==> config.mk <==
export PLATFORM = asap7
export DESIGN_NAME = fetch_pc_unit_flat
export DESIGN_NICKNAME = d
export VERILOG_FILES = /design/src/rtl/mips_pkg.sv /design/src/rtl/fetch_pc_unit_if.sv /design/src/rtl/next_pc_sel.sv /design/src/rtl/fetch_pc_unit.sv /design/src/flat_wrapper.sv
export SDC_FILE = /design/constraint.sdc
export NUM_CORES = 1
export LEC_CHECK = 0
export BUFFER_PORTS_ARGS = -buffer_cell BUFx3_ASAP7_75t_R
export CORE_UTILIZATION = 49
export CORNER = WC
export DETAILED_ROUTE_END_ITERATION = 12
export GPL_ROUTABILITY_DRIVEN = 0
export PLACE_DENSITY = 0.88
export SLEW_MARGIN = 30
export SYNTH_ARGS = -nofsm -noshare
export SYNTH_HDL_FRONTEND = slang
export SYNTH_SLANG_ARGS = --single-unit
==> constraint.sdc <==
# times in ps, capacitances in fF
create_clock -name clk -period 1010 [get_ports clk]
set_input_delay 252.5 -clock clk [delete_from_list [all_inputs] [get_ports clk]]
set_output_delay 252.5 -clock clk [all_outputs]
set_load 5 [all_outputs]
==> src/rtl/mips_pkg.sv <==
// mips_pkg: shared fetch-stage types and constants (FSM state, NOP, PC step, field widths, address wrap helper).
// Optional feature macro ALIGN_CHECK_EN adds the FAULT state.
package mips_pkg;
  typedef logic [1:0] state_t;
  localparam state_t BOOT = 2'd0;
  localparam state_t RUN  = 2'd1;
`ifdef ALIGN_CHECK_EN
  localparam state_t FAULT = 2'd2;
`endif
  localparam logic [31:0] NOP     = 32'h0000_0000;
  localparam logic [31:0] PC_STEP = 32'd4;
  localparam int IMM_W   = 16;
  localparam int JADDR_W = 26;
  // Keep only the implemented address bits; upper PC bits always read 0.
  function automatic logic [31:0] wrap_addr(input logic [31:0] a, input int bits);
    return a & 32'((64'd1 << bits) - 64'd1);
  endfunction
endpackage

==> src/rtl/fetch_pc_unit_if.sv <==
// fetch_pc_unit_if: fetch-stage bundle between the PC unit, instruction memory and the ID stage.
// Ports: stall, flush, branch_taken/branch_offset, jump/jump_address, jr/jr_target, instruction_in (into fetch);
//        pc, if_id_instruction, if_id_pc_plus4, if_id_valid, fetch_fault (out of fetch).
// master = fetch unit, slave = surrounding pipeline/memory.
interface fetch_pc_unit_if;
  import mips_pkg::*;
  logic               stall;
  logic               flush;
  logic               branch_taken;
  logic [IMM_W-1:0]   branch_offset;
  logic               jump;
  logic [JADDR_W-1:0] jump_address;
  logic               jr;
  logic [31:0]        jr_target;
  logic [31:0]        instruction_in;
  logic [31:0]        pc;
  logic [31:0]        if_id_instruction;
  logic [31:0]        if_id_pc_plus4;
  logic               if_id_valid;
  logic               fetch_fault;
  modport master (
    input  stall, flush, branch_taken, branch_offset, jump, jump_address, jr, jr_target, instruction_in,
    output pc, if_id_instruction, if_id_pc_plus4, if_id_valid, fetch_fault
  );
  modport slave (
    output stall, flush, branch_taken, branch_offset, jump, jump_address, jr, jr_target, instruction_in,
    input  pc, if_id_instruction, if_id_pc_plus4, if_id_valid, fetch_fault
  );
endinterface

==> src/rtl/next_pc_sel.sv <==
// next_pc_sel: combinational redirect target computation and jr > jump > branch > sequential priority mux.
// Inputs: pc, IF/ID pc_plus4/valid, redirect requests and their fields. Outputs: next_pc, redirect,
// misaligned (ALIGN_CHECK_EN only: selected target has nonzero low bits).
module next_pc_sel
  import mips_pkg::*;
#(
  parameter int ADDR_BITS = 8
) (
  input  logic [31:0]        pc,
  input  logic [31:0]        if_id_pc_plus4,
  input  logic               if_id_valid,
  input  logic               branch_taken,
  input  logic [IMM_W-1:0]   branch_offset,
  input  logic               jump,
  input  logic [JADDR_W-1:0] jump_address,
  input  logic               jr,
  input  logic [31:0]        jr_target,
`ifdef ALIGN_CHECK_EN
  output logic               misaligned,
`endif
  output logic [31:0]        next_pc,
  output logic               redirect
);
  logic [31:0] seq_pc, br_tgt, j_tgt, sel_tgt, tgt;
  always_comb begin
    seq_pc   = wrap_addr(pc + PC_STEP, ADDR_BITS);
    br_tgt   = if_id_pc_plus4 + {{(32-IMM_W-2){branch_offset[IMM_W-1]}}, branch_offset, 2'b00};
    j_tgt    = {if_id_pc_plus4[31:28], jump_address, 2'b00};
    sel_tgt  = jr ? jr_target : jump ? j_tgt : br_tgt;
    // Redirect fields come from ID; they mean nothing unless IF/ID holds a real instruction.
    redirect = if_id_valid & (jr | jump | branch_taken);
`ifdef ALIGN_CHECK_EN
    misaligned = redirect & (|sel_tgt[1:0]);
    tgt        = wrap_addr(sel_tgt, ADDR_BITS);
`else
    tgt        = wrap_addr(sel_tgt & ~32'h3, ADDR_BITS);
`endif
    next_pc  = redirect ? tgt : seq_pc;
  end
endmodule

==> src/rtl/fetch_pc_unit.sv <==
// fetch_pc_unit: program counter, next-PC selection and IF/ID pipeline register with stall/flush.
// Ports: clk, rst_n (async active-low), bus (fetch_pc_unit_if.master: redirect inputs, instruction_in,
// pc, IF/ID outputs, fetch_fault). Optional macro ALIGN_CHECK_EN: misaligned redirect -> sticky FAULT.
module fetch_pc_unit
  import mips_pkg::*;
#(
  parameter int          ADDR_BITS = 8,
  parameter logic [31:0] RESET_PC  = 32'h0000_0000
) (
  input  logic            clk,
  input  logic            rst_n,
  fetch_pc_unit_if.master bus
);
  state_t      state_q, state_d;
  logic [31:0] pc_q, pc_d, inst_q, inst_d, pp4_q, pp4_d, next_pc, seq_pc;
  logic        valid_q, valid_d, redirect, bubble;
`ifdef ALIGN_CHECK_EN
  logic        fault_q, fault_d, misaligned;
`endif
  next_pc_sel #(.ADDR_BITS(ADDR_BITS)) u_sel (
    .pc             (pc_q),
    .if_id_pc_plus4 (pp4_q),
    .if_id_valid    (valid_q),
    .branch_taken   (bus.branch_taken),
    .branch_offset  (bus.branch_offset),
    .jump           (bus.jump),
    .jump_address   (bus.jump_address),
    .jr             (bus.jr),
    .jr_target      (bus.jr_target),
`ifdef ALIGN_CHECK_EN
    .misaligned     (misaligned),
`endif
    .next_pc        (next_pc),
    .redirect       (redirect)
  );
  always_comb begin
    seq_pc  = wrap_addr(pc_q + PC_STEP, ADDR_BITS);
    // The word fetched alongside a redirect is wrong-path; a flush kills it too.
    bubble  = redirect | bus.flush;
    pc_d    = pc_q;
    inst_d  = inst_q;
    pp4_d   = pp4_q;
    valid_d = valid_q;
    state_d = state_q;
`ifdef ALIGN_CHECK_EN
    fault_d = fault_q;
`endif
    if (state_q == BOOT) begin
      inst_d  = bus.instruction_in;
      pp4_d   = seq_pc;
      valid_d = 1'b1;
      state_d = RUN;
`ifdef ALIGN_CHECK_EN
    end else if (state_q == FAULT) begin
      inst_d  = NOP;
      valid_d = 1'b0;
    end else if (!bus.stall && misaligned) begin
      inst_d  = NOP;
      valid_d = 1'b0;
      fault_d = 1'b1;
      state_d = FAULT;
`endif
    end else if (!bus.stall) begin
      pc_d    = next_pc;
      pp4_d   = seq_pc;
      inst_d  = bubble ? NOP : bus.instruction_in;
      valid_d = !bubble;
    end
  end
  always_ff @(posedge clk or negedge rst_n) begin
    if (!rst_n) begin
      state_q <= BOOT;
      pc_q    <= wrap_addr(RESET_PC, ADDR_BITS);
      inst_q  <= NOP;
      pp4_q   <= '0;
      valid_q <= 1'b0;
`ifdef ALIGN_CHECK_EN
      fault_q <= 1'b0;
`endif
    end else begin
      state_q <= state_d;
      pc_q    <= pc_d;
      inst_q  <= inst_d;
      pp4_q   <= pp4_d;
      valid_q <= valid_d;
`ifdef ALIGN_CHECK_EN
      fault_q <= fault_d;
`endif
    end
  end
  assign bus.pc                = pc_q;
  assign bus.if_id_instruction = inst_q;
  assign bus.if_id_pc_plus4    = pp4_q;
  assign bus.if_id_valid       = valid_q;
`ifdef ALIGN_CHECK_EN
  assign bus.fetch_fault       = fault_q;
`else
  assign bus.fetch_fault       = 1'b0;
`endif
endmodule

==> src/flat_wrapper.sv <==
// flat-port wrapper written by rule: the top's interface ports become plain ports
module fetch_pc_unit_flat import mips_pkg::*;
#(
  parameter int          ADDR_BITS = 8,
  parameter logic [31:0] RESET_PC  = 32'h0000_0000
)
  (clk, rst_n, bus_stall, bus_flush, bus_branch_taken, bus_branch_offset, bus_jump, bus_jump_address, bus_jr, bus_jr_target, bus_instruction_in, bus_pc, bus_if_id_instruction, bus_if_id_pc_plus4, bus_if_id_valid, bus_fetch_fault);
  fetch_pc_unit_if bus_i ();
  input  logic clk;
  input  logic rst_n;
  input wire logic [$bits(bus_i.stall)-1:0] bus_stall;
  input wire logic [$bits(bus_i.flush)-1:0] bus_flush;
  input wire logic [$bits(bus_i.branch_taken)-1:0] bus_branch_taken;
  input wire logic [$bits(bus_i.branch_offset)-1:0] bus_branch_offset;
  input wire logic [$bits(bus_i.jump)-1:0] bus_jump;
  input wire logic [$bits(bus_i.jump_address)-1:0] bus_jump_address;
  input wire logic [$bits(bus_i.jr)-1:0] bus_jr;
  input wire logic [$bits(bus_i.jr_target)-1:0] bus_jr_target;
  input wire logic [$bits(bus_i.instruction_in)-1:0] bus_instruction_in;
  output wire logic [$bits(bus_i.pc)-1:0] bus_pc;
  output wire logic [$bits(bus_i.if_id_instruction)-1:0] bus_if_id_instruction;
  output wire logic [$bits(bus_i.if_id_pc_plus4)-1:0] bus_if_id_pc_plus4;
  output wire logic [$bits(bus_i.if_id_valid)-1:0] bus_if_id_valid;
  output wire logic [$bits(bus_i.fetch_fault)-1:0] bus_fetch_fault;
  assign bus_i.stall = bus_stall;
  assign bus_i.flush = bus_flush;
  assign bus_i.branch_taken = bus_branch_taken;
  assign bus_i.branch_offset = bus_branch_offset;
  assign bus_i.jump = bus_jump;
  assign bus_i.jump_address = bus_jump_address;
  assign bus_i.jr = bus_jr;
  assign bus_i.jr_target = bus_jr_target;
  assign bus_i.instruction_in = bus_instruction_in;
  assign bus_pc = bus_i.pc;
  assign bus_if_id_instruction = bus_i.if_id_instruction;
  assign bus_if_id_pc_plus4 = bus_i.if_id_pc_plus4;
  assign bus_if_id_valid = bus_i.if_id_valid;
  assign bus_fetch_fault = bus_i.fetch_fault;
  fetch_pc_unit #(.ADDR_BITS(ADDR_BITS), .RESET_PC(RESET_PC)) u_core (.clk(clk), .rst_n(rst_n), .bus(bus_i));
endmodule
==> out/results.ini, run 1 <==
[die]
start_util_pct=50.4
io_pins=211
dieArea_um2=129
rows=34
core_area_um2=85.3
die_y_um=11.4
die_w_um=11.4

[timing]
setup_violations=0
maxSlewViolCount=0
final_hold_viol_count=0
rsz0062_at_grt=no
fmax_mhz=1740
final.setup.tns_ps=0
relSlewSlack_pct=52.1
period_share_pct=56.8
skew_ps=7.46
layout_setup_ws_ps=436
holdWs_ps=101
worst_slew_pin_slew_ps=153
fin_crit_ps=574

[critical_path]
crit_path_top_delay_cell=DFFASRHQNx1
crit_chain=INVx1, BUFx3
cpPeakStageDelay_ps=133
end_kind=output port
crit_arrival_ps=322
worstSetupPathType=reg2out
worstSetupStartpointType=flip-flop
cp_max_fo=6
crit_required_ps=758

[clock_network]
cts_root_buffer=BUFx2
cts_hold_buffers=0
cts_tree=built
cts.repair.resized=0
insertion_delay_ps=80
cts_post_setup_buffers_inserted=0
htreeDepth=2
clkTransAtPathRegs_ps=60
cts_buffer_depth=2
clock-sinks=46
cts-buffers-inserted=5

[yosys]
ys_async_sr_fraction_pct=100
ys.flop_type=DFFASRHQNx1
synth-seq-cells=46
ys_warn_count=1
ys_seq_area_share_pct=40.6
synth_area_um2=43.0
synth_cells=333
synth.avg_cell_area_um2=0.129
yosysUniqueCellTypes=39

[global_routing]
gr-total-overflow=0
use_m4_pct=5.43
use_m3_pct=15.4
track_usage_pct=8.44
grt_max_degree=47
busiest_layer=M2
use_m2_pct=17.0
grt_pass1_wl_um=1400
grt_pass1_vias=3027

[worst_hold_path]
hp-class=reg2reg

[detailed_routing]
first_pass_iters=4
routed_wl_um=894
ant_nets=0
drcViolationCount=0
avgRoutedWirePerCell_um=1.75
via_count=3105
vias_per_cell=6.08
first_iter_violations=71

[placed_design]
hpwl_um=711
pre_cts_ws_ps=412
port_buffers=101

[pwr]
p_leak_nw=450
peakVddDrop_mv=0.986
finalPower_mw=0.138
p_per_area_nw_per_um2=2700

[outcome]
status=finished clean

[layout]
nFillCells=451
antennaDiodeCount=0
syn2layout_area_growth_pct=18.9
layout-drive-gt1-share_pct=34.3
seqCellArea_um2=17.4
nets=556
multi_input_area_um2=14.6

[run]
cap_viol_max_count=0

==> stage by stage <==
stage	utilization (%)	cells	area, µm²
floorplan	-	431	47.2
global placement	58.4	501	49.8
detailed placement	58.4	501	49.8
CTS	59.4	509	50.6
global route	59.9	511	51.1
finish	59.9	511	51.1
==> sequential cells by signal (all words and copies together) (netlist names) <==
name,cells
u_core.state_q,1
u_core.bus.if_id_pc_plus4,6
u_core.bus.if_id_valid,1
u_core.bus.pc,6
u_core.bus.if_id_instruction,32
==> Yosys cell counts, types with 3 or more instances <==
library cell	n	area (µm²)
BUFx6f	6	0.875
AND2x2	8	0.700
INVx2	3	0.175
NAND2x1	7	0.612
OA211x2	4	0.467
AND3x1	5	0.437
BUFx3	29	2.54
INVx1	52	2.27
AOI21x1	3	0.350
XNOR2x2	9	1.44
DFFASRHQNx1	46	17.4
OAI21x1	3	0.350
OA21x2	6	0.612
NOR2x1	10	0.875
BUFx2	64	4.67
OR3x1	4	0.350
AO32x1	33	3.85
AO21x1	16	1.40
==> final timing paths <==
check,startpoint,to,slack [ps],cells after the start
worst max-delay path,u_core.bus.pc[2],bus_pc[2],436,2
worst min-delay path,u_core.bus.pc[7],u_core.bus.pc[7],101,2
worst max register to register,u_core.bus.pc[2],u_core.bus.pc[7],556,6
worst min register to register,u_core.bus.pc[7],u_core.bus.pc[7],101,2
max in group asynchronous,rst_n,u_core.bus.if_id_pc_plus4[4],769,2
min in group asynchronous,rst_n,u_core.bus.if_id_instruction[4],148,1
==> area by class of cell <==
| type | instances | share of cell area, % |
|---|---|---|
| clock inverters | 1 | 0.171 |
| flip-flops and latches | 46 | 34.1 |
| multi-input cells | 130 | 28.7 |
| clock buffers | 7 | 1.46 |
| inverters | 55 | 4.79 |
| repair buffers | 104 | 18.4 |
| tie cells | 100 | 8.56 |
| well taps | 68 | 3.88 |
==> logic make-up after synthesis <==
family                   after synthesis  synth area share [%]
AO/OA/AOI/OAI                         73                  19.3
XOR/XNOR                              12                  4.51
adder cells (fa/ha/maj)                3                  1.09
buffers and inverters                155                  25.1
flip-flops                            46                  40.6
other                                  2                 0.204
AND/OR/NAND/NOR                       42                  9.20
==> worst max-delay path: cells and delay by family, from the launching register on <==
| family | cells | cell delay (ps) |
|---|---|---|
| flops | 1 | 133 |
| buf+inv | 2 | 107 |
==> power by group <==
group	total, mW	switching [mW]	internal (mW)
clock	0.0238	0.0135	0.0103
combinational	0.0677	0.0382	0.0292
sequential	0.0465	0.00491	0.0414
total	0.138	0.0566	0.0809
==> cells in the final DEF, fill, tap and decap left out, types with 2 or more instances in the layout <==
master       instances
AND2x2               8
AND3x1               5
AO21x1              16
AO32x1              33
AOI211x1             2
AOI21x1              3
BUFx10               2
BUFx2                6
BUFx3              101
DFFASRHQNx1         46
INVx1               52
INVx2                3
MAJx2                2
NAND2x1              7
NOR2x1              10
OA211x2              4
OA21x2               6
OAI21x1              3
OR3x1                4
OR4x1                2
TIEHIx1             47
TIELOx1             53
XNOR2x2              9
XOR2x2               2
==> layer usage <==
layer	share of wire, %	wire, µm	up-vias
M7	0	0	-
M6	0	0	0
M5	8.4	75	0
M4	18	161	84
M3	44	394	294
M2	29	263	1596
M1	-	-	1131
Power figures use the tool's default switching activity.
==> run 2, diff against run 1 <==
Settings changed: CORE_UTILIZATION 49 to 45, PLACE_DENSITY 0.88 to 0.82.
Clock period 1010 ps to 590 ps, I/O delays scaled along.
==> run 2 against run 1 <==
Setup slack worse by 310 ps. Cell count rose by 0.39%. Clock power rose by 68%.
==> out/results.ini, run 2 (synthesis gave the netlist of run 1 again) <==
[global_routing]
grt_max_degree=47  ; unchanged
grt_pass1_vias=2960  ; -2.2%
track_usage_pct=7.66  ; -0.78 points
gr-total-overflow=0  ; unchanged
grt_pass1_wl_um=1380  ; -1.3%

[detailed_routing]
dr_wl_m4_um=151  ; -6.2%
drt-m2-wl_um=272  ; +3.4%
via_count=3070  ; -1.1%
avgRoutedWirePerCell_um=1.72  ; -1.8%
drcViolationCount=0  ; unchanged
top_layer=M5
routed_wl_um=881  ; -1.5%
first_iter_violations=44  ; -38%
routed-wl-m3_um=388  ; -1.5%
vias_per_cell=5.98  ; -1.5%
ant_nets=0  ; unchanged
first_pass_iters=5  ; +1

[clock_network]
cts_tree=built
clkTransAtPathRegs_ps=63  ; +4 ps
cts.repair.resized=0  ; unchanged
cts_buffer_depth=2  ; unchanged
cts-buffers-inserted=5  ; unchanged
cts_root_buffer=BUFx2
cts_post_setup_buffers_inserted=0  ; unchanged
insertion_delay_ps=81  ; about the same
clock-sinks=46  ; unchanged
cts_hold_buffers=0  ; unchanged
htreeDepth=2  ; unchanged

[timing]
period_share_pct=79.3
skew_ps=9.18  ; +1.71 ps
fmax_mhz=2140
final_hold_viol_count=0  ; unchanged
relSlewSlack_pct=51.1  ; -0.98 points
layout_setup_ws_ps=122  ; -314 ps
maxSlewViolCount=0  ; unchanged
worst_slew_pin_slew_ps=157  ; +3.14 ps
fin_crit_ps=468
setup_violations=0  ; unchanged
rsz0062_at_grt=no
final.setup.tns_ps=0  ; unchanged

[die]
start_util_pct=46.8  ; -3.6 points
io_pins=211  ; unchanged
dieArea_um2=139  ; +7.3%
die_y_um=11.8  ; +3.6%
rows=35  ; +2.9%
die_w_um=11.8  ; +3.6%
core_area_um2=91.9  ; +7.7%

[layout]
nets=556  ; unchanged
fin_cells=513  ; +0.39%
final_cell_mix=BUFx3, TIELOx1, INVx1
layout-drive-gt1-share_pct=34.3  ; unchanged
design_area_um2=51.1  ; about the same
final_common_cell=BUFx3
syn2layout_area_growth_pct=19.0  ; about the same
largest_reg_flops=32  ; unchanged
antennaDiodeCount=0  ; unchanged

[placed_design]
pre_cts_ws_ps=94.1  ; -317 ps
port_buffers=101  ; unchanged
dpl_cell_area_um2=49.8  ; +0.12%
dp_cells=503  ; +0.40%
hpwl_um=693  ; -2.5%

[pwr]
p_per_area_nw_per_um2=4590  ; +70%
finalPower_mw=0.235  ; +70%
p_seq_share_pct=33.9  ; +0.2 points
comb_power_share_pct=49.1  ; about the same
switching_power_mw=0.0951  ; +68%
p_leak_nw=450  ; -0.10%
switching_share_pct=40.5  ; -0.47 points
peakVddDrop_mv=1.60  ; +62%
intPower_mw=0.139  ; +72%
pwr-share-clk_pct=17.0  ; -0.2 points

[critical_path]
end_kind=output port
cp.buffers_inverters=2  ; unchanged
worstSetupStartpointType=flip-flop
crit_required_ps=443  ; -315 ps
crit_arrival_ps=320  ; about the same
crit_path_top_delay_cell=DFFASRHQNx1
critPathTopFamily=flip-flops
worstSetupPathType=reg2out
cp_max_fo=6  ; unchanged
cpPeakStageDelay_ps=133  ; about the same
crit_chain=INVx1, BUFx3

[run]
cap_viol_max_count=0  ; unchanged

[outcome]
status=finished clean

[worst_hold_path]
hp-class=in2async

-- run 2: cell count changes in the layout (fill, tap and decap cells not counted) --
cell,delta
BUFx2,+1
INVx4,-1
-- run 2: worst paths after layout --
kind | startpoint | end | slack, ps | depth (start not counted)
worst max-delay path | u_core.bus.pc[2] | bus_pc[2] | 122 | 2
worst min-delay path | rst_n | u_core.bus.if_id_instruction[15] | 49 | 1
worst max register to register | u_core.bus.if_id_pc_plus4[2] | u_core.bus.pc[4] | 132 | 8
worst min register to register | u_core.bus.pc[7] | u_core.bus.pc[7] | 101 | 2
max in group asynchronous | rst_n | u_core.bus.if_id_instruction[21] | 453 | 2
min in group clk | bus_instruction_in[13] | u_core.bus.if_id_instruction[13] | 79 | 2
-- run 2: layout make-up --
type / count / area, µm²
fill: 543 / 40.7
tap: 70 / 2.04
clock buffer: 8 / 0.816
sequential: 46 / 17.4
inverter: 55 / 2.45
tie: 100 / 4.37
timing repair buffer: 104 / 9.37
multi-input combinational: 130 / 14.6
-- run 2: metrics by stage --
step	hold WS (ps)	utilization, %
global route	39.5	55.7
finish	48.8	55.7
detailed placement	103	54.3
CTS	77.5	55.2
global placement	103	54.3
floorplan	101	-
-- run 2: power by group through the flow --
stage          Combinational (mW)  Sequential [mW]  Clock, mW
4_1_cts                     0.115           0.0796     0.0408
2_1_floorplan              0.0987           0.0803          0
3_3_place_gp                0.113           0.0812          0
3_5_place_dp                0.114           0.0814          0
5_1_grt                     0.120           0.0804     0.0432
6_report                    0.115           0.0796     0.0399
-- run 2: layer usage --
metal  vias to the layer above  track usage (%)
M3                         282             14.1
M1                        1131                -
M6                           0                0
M4                          90             5.26
M5                           0             3.21
M7                           -                0
M2                        1567             15.5
==> run 3, diff against run 2 <==
Settings changed: ABC_AREA set to 1.
Clock period 590 ps to 448 ps, I/O delays scaled along.
==> run 3 against run 2 <==
Clock skew fell by 0.97 ps. Sequential power rose by 23%. Register-to-register slack got worse by 100 ps. Worst hold slack got worse by 32 ps. Global-route usage barely moved. Core utilization rose by 0.37 points. Setup slack got worse by 90 ps. Synthesized cell count rose by 2.1%. Sequential share of layout area barely moved. Die area fell by 0.90%. Critical path depth rose by 9. First-iteration DRC count rose by 110%. Critical endpoint is now u_core.bus.pc[6]. Largest power group unchanged.
==> out/results.ini, run 3 <==
[pwr]
peakVddDrop_mv=1.84  ; +15%
p_per_area_nw_per_um2=5610  ; +22%
finalPower_mw=0.287  ; +22%
intPower_mw=0.168  ; +21%
switching_share_pct=41.5  ; +0.98 points
comb_power_share_pct=47.7  ; -1.4 points
pwr-share-clk_pct=18.1  ; +1.1 points
p_leak_nw=447  ; -0.69%
switching_power_mw=0.119  ; +25%
p_seq_share_pct=34.2  ; +0.3 points

[detailed_routing]
drcViolationCount=0  ; unchanged
ant_nets=0  ; unchanged
routed-wl-m3_um=389  ; +0.26%
avgRoutedWirePerCell_um=1.66  ; -3.1%
dr_wl_m4_um=137  ; -9.3%
first_pass_iters=4  ; -1
drt-m2-wl_um=278  ; +2.2%
vias_per_cell=5.69  ; -4.9%
via_count=2994  ; -2.5%
routed_wl_um=875  ; -0.68%
first_iter_violations=92  ; +110%

[yosys]
synth_top_cell_by_area=DFFASRHQNx1
ys.flop_type=DFFASRHQNx1
synth-seq-cells=46  ; unchanged
ys_seq_area_share_pct=41.0  ; +0.45 points
ys_async_sr_fraction_pct=100  ; unchanged
synth_cells=340  ; +2.1%
synth.avg_cell_area_um2=0.125  ; -3.1%
yosysUniqueCellTypes=31  ; -21%
yosysMostFrequentCell=BUFx2
synth_top_area_share_pct=41.0  ; +0.45 points
synth_area_um2=42.5  ; -1.1%
synthTopCellsByArea=DFFASRHQNx1, BUFx2, AO32x1
ys_warn_count=1  ; unchanged
synthTopCellsByCount=BUFx2, INVx1, DFFASRHQNx1

[die]
io_pins=211  ; unchanged
die_y_um=11.7  ; -0.45%
die_w_um=11.7  ; -0.45%
rows=35  ; unchanged
dieArea_um2=137  ; -0.90%
core_area_um2=91.3  ; -0.56%
start_util_pct=46.5  ; -0.25 points

[critical_path]
timing.rr.end=u_core.bus.pc[6]
rr_startpoint=u_core.bus.if_id_pc_plus4[2]
worstSetupPathType=reg2reg
reg2reg_slack_ps=32  ; -101 ps
end_kind=flip-flop
cpPeakStageDelay_ps=98  ; -34 ps
worstSetupStartpointType=flip-flop
crit_path_top_delay_cell=DFFASRHQNx1
reg2reg_depth=11  ; +3
crit_arrival_ps=469  ; +148 ps
crit_required_ps=500  ; +58 ps
crit_chain=INVx2, NAND2x1, INVx1, FAx1, NOR2x1, INVx1, AOI21x1, OR2x2, NAND2x1, AOI21x1, OAI21x1
cp_max_fo=4  ; -2

[clock_network]
clkTransAtPathRegs_ps=61  ; -3 ps
cts_hold_buffers=0  ; unchanged
cts-buffers-inserted=5  ; unchanged
insertion_delay_ps=80  ; about the same
cts_root_buffer=BUFx2
cts_tree=built
cts.repair.resized=0  ; unchanged
cts_buffer_depth=2  ; unchanged
htreeDepth=2  ; unchanged
cts_post_setup_buffers_inserted=0  ; unchanged
clock-sinks=46  ; unchanged

[layout]
largest_reg_flops=32  ; unchanged
nets=569  ; +2.3%
syn2layout_area_growth_pct=20.5
antennaDiodeCount=0  ; unchanged
final_common_cell=BUFx3
layout-drive-gt1-share_pct=30.7  ; -3.6 points
final_cell_mix=BUFx3, INVx1, TIELOx1

[timing]
skew_ps=8.21  ; -0.969 ps
period_share_pct=93.0
maxSlewViolCount=0  ; unchanged
rsz0062_at_grt=no
relSlewSlack_pct=48.2  ; -2.9 points
final.setup.tns_ps=0  ; unchanged
fin_crit_ps=416
setup_violations=0  ; unchanged
worst_slew_pin_slew_ps=166  ; +9.14 ps
final_hold_viol_count=0  ; unchanged
fmax_mhz=2400

[global_routing]
grt_pass1_wl_um=1360  ; -1.2%
gr-total-overflow=0  ; unchanged
track_usage_pct=7.64  ; -0.027 points
grt_max_degree=47  ; unchanged
grt_pass1_vias=2979  ; +0.64%

[run]
cap_viol_max_count=0  ; unchanged

[placed_design]
port_buffers=101  ; unchanged
hpwl_um=707  ; +2.0%

[worst_hold_path]
hp-class=in2async

[outcome]
status=finished clean

[run 3: metal layers]
metal / share of wire [%] / global-route usage (%) / up-vias
M1: - / - / 1136
M6: 0 / 0 / 0
M2: 32 / 14.5 / 1523
M5: 8.1 / 3.41 / 0
M3: 44 / 14.6 / 252
M7: 0 / 0 / -
M4: 16 / 5.20 / 83
[run 3: worst max path at each step]
stage	from	end	slack [ps]	cells after the start
3_5_place_dp	bus_branch_offset[0]	u_core.bus.pc[6]	5	11
3_3_place_gp	bus_branch_offset[0]	u_core.bus.pc[6]	9	11
5_1_grt	u_core.bus.if_id_pc_plus4[2]	u_core.bus.pc[6]	8	11
6_report	u_core.bus.if_id_pc_plus4[2]	u_core.bus.pc[6]	32	11
2_1_floorplan	u_core.bus.if_id_pc_plus4[2]	u_core.bus.pc[6]	37	11
4_1_cts	u_core.bus.if_id_pc_plus4[2]	u_core.bus.pc[6]	27	11
[run 3: kinds of logic after synthesis]
kind of cell,synth area share (%)
XOR/XNOR,3.02
other,0.206
buffers and inverters,26.1
AO/OA/AOI/OAI,20.5
adder cells (fa/ha/maj),0.789
AND/OR/NAND/NOR,8.37
flip-flops,41.0
[run 3: critical path, delay by kind of cell, from the launching register on]
kind / cells / cell delay [ps]
simple gates: 4 / 113
flops: 1 / 98
buf+inv: 3 / 68
compound gates: 3 / 57
fa+ha+maj: 1 / 52
[run 3: power groups by stage]
stage / Sequential, mW / Combinational (mW) / Clock, mW
CTS: 0.0984 / 0.137 / 0.0533
floorplan: 0.0998 / 0.116 / 0
detailed placement: 0.101 / 0.136 / 0
global route: 0.0992 / 0.144 / 0.0560
finish: 0.0983 / 0.137 / 0.0519
global placement: 0.100 / 0.135 / 0
[run 3: final cells by class]
type	count	area, µm²
tap	70	2.04
sequential	46	17.4
timing repair buffer	108	9.61
clock buffer	8	0.816
tie	100	4.37
inverter	65	3.03
fill	503	40.2
multi-input combinational	129	13.9
[run 3: per-stage QoR]
stage	util (%)	instance area (µm²)	hold WS, ps	setup slack (ps)	std cells
after global routing	56.0	51.2	7.96	7.72	526
after detailed placement	54.7	50.0	86.0	4.84	516
after global placement	54.7	50.0	82.3	9.11	516
after CTS	55.6	50.8	40.8	27.3	524
final	56.0	51.2	17.1	31.6	526
after floorplan	-	46.8	79.6	37.5	438
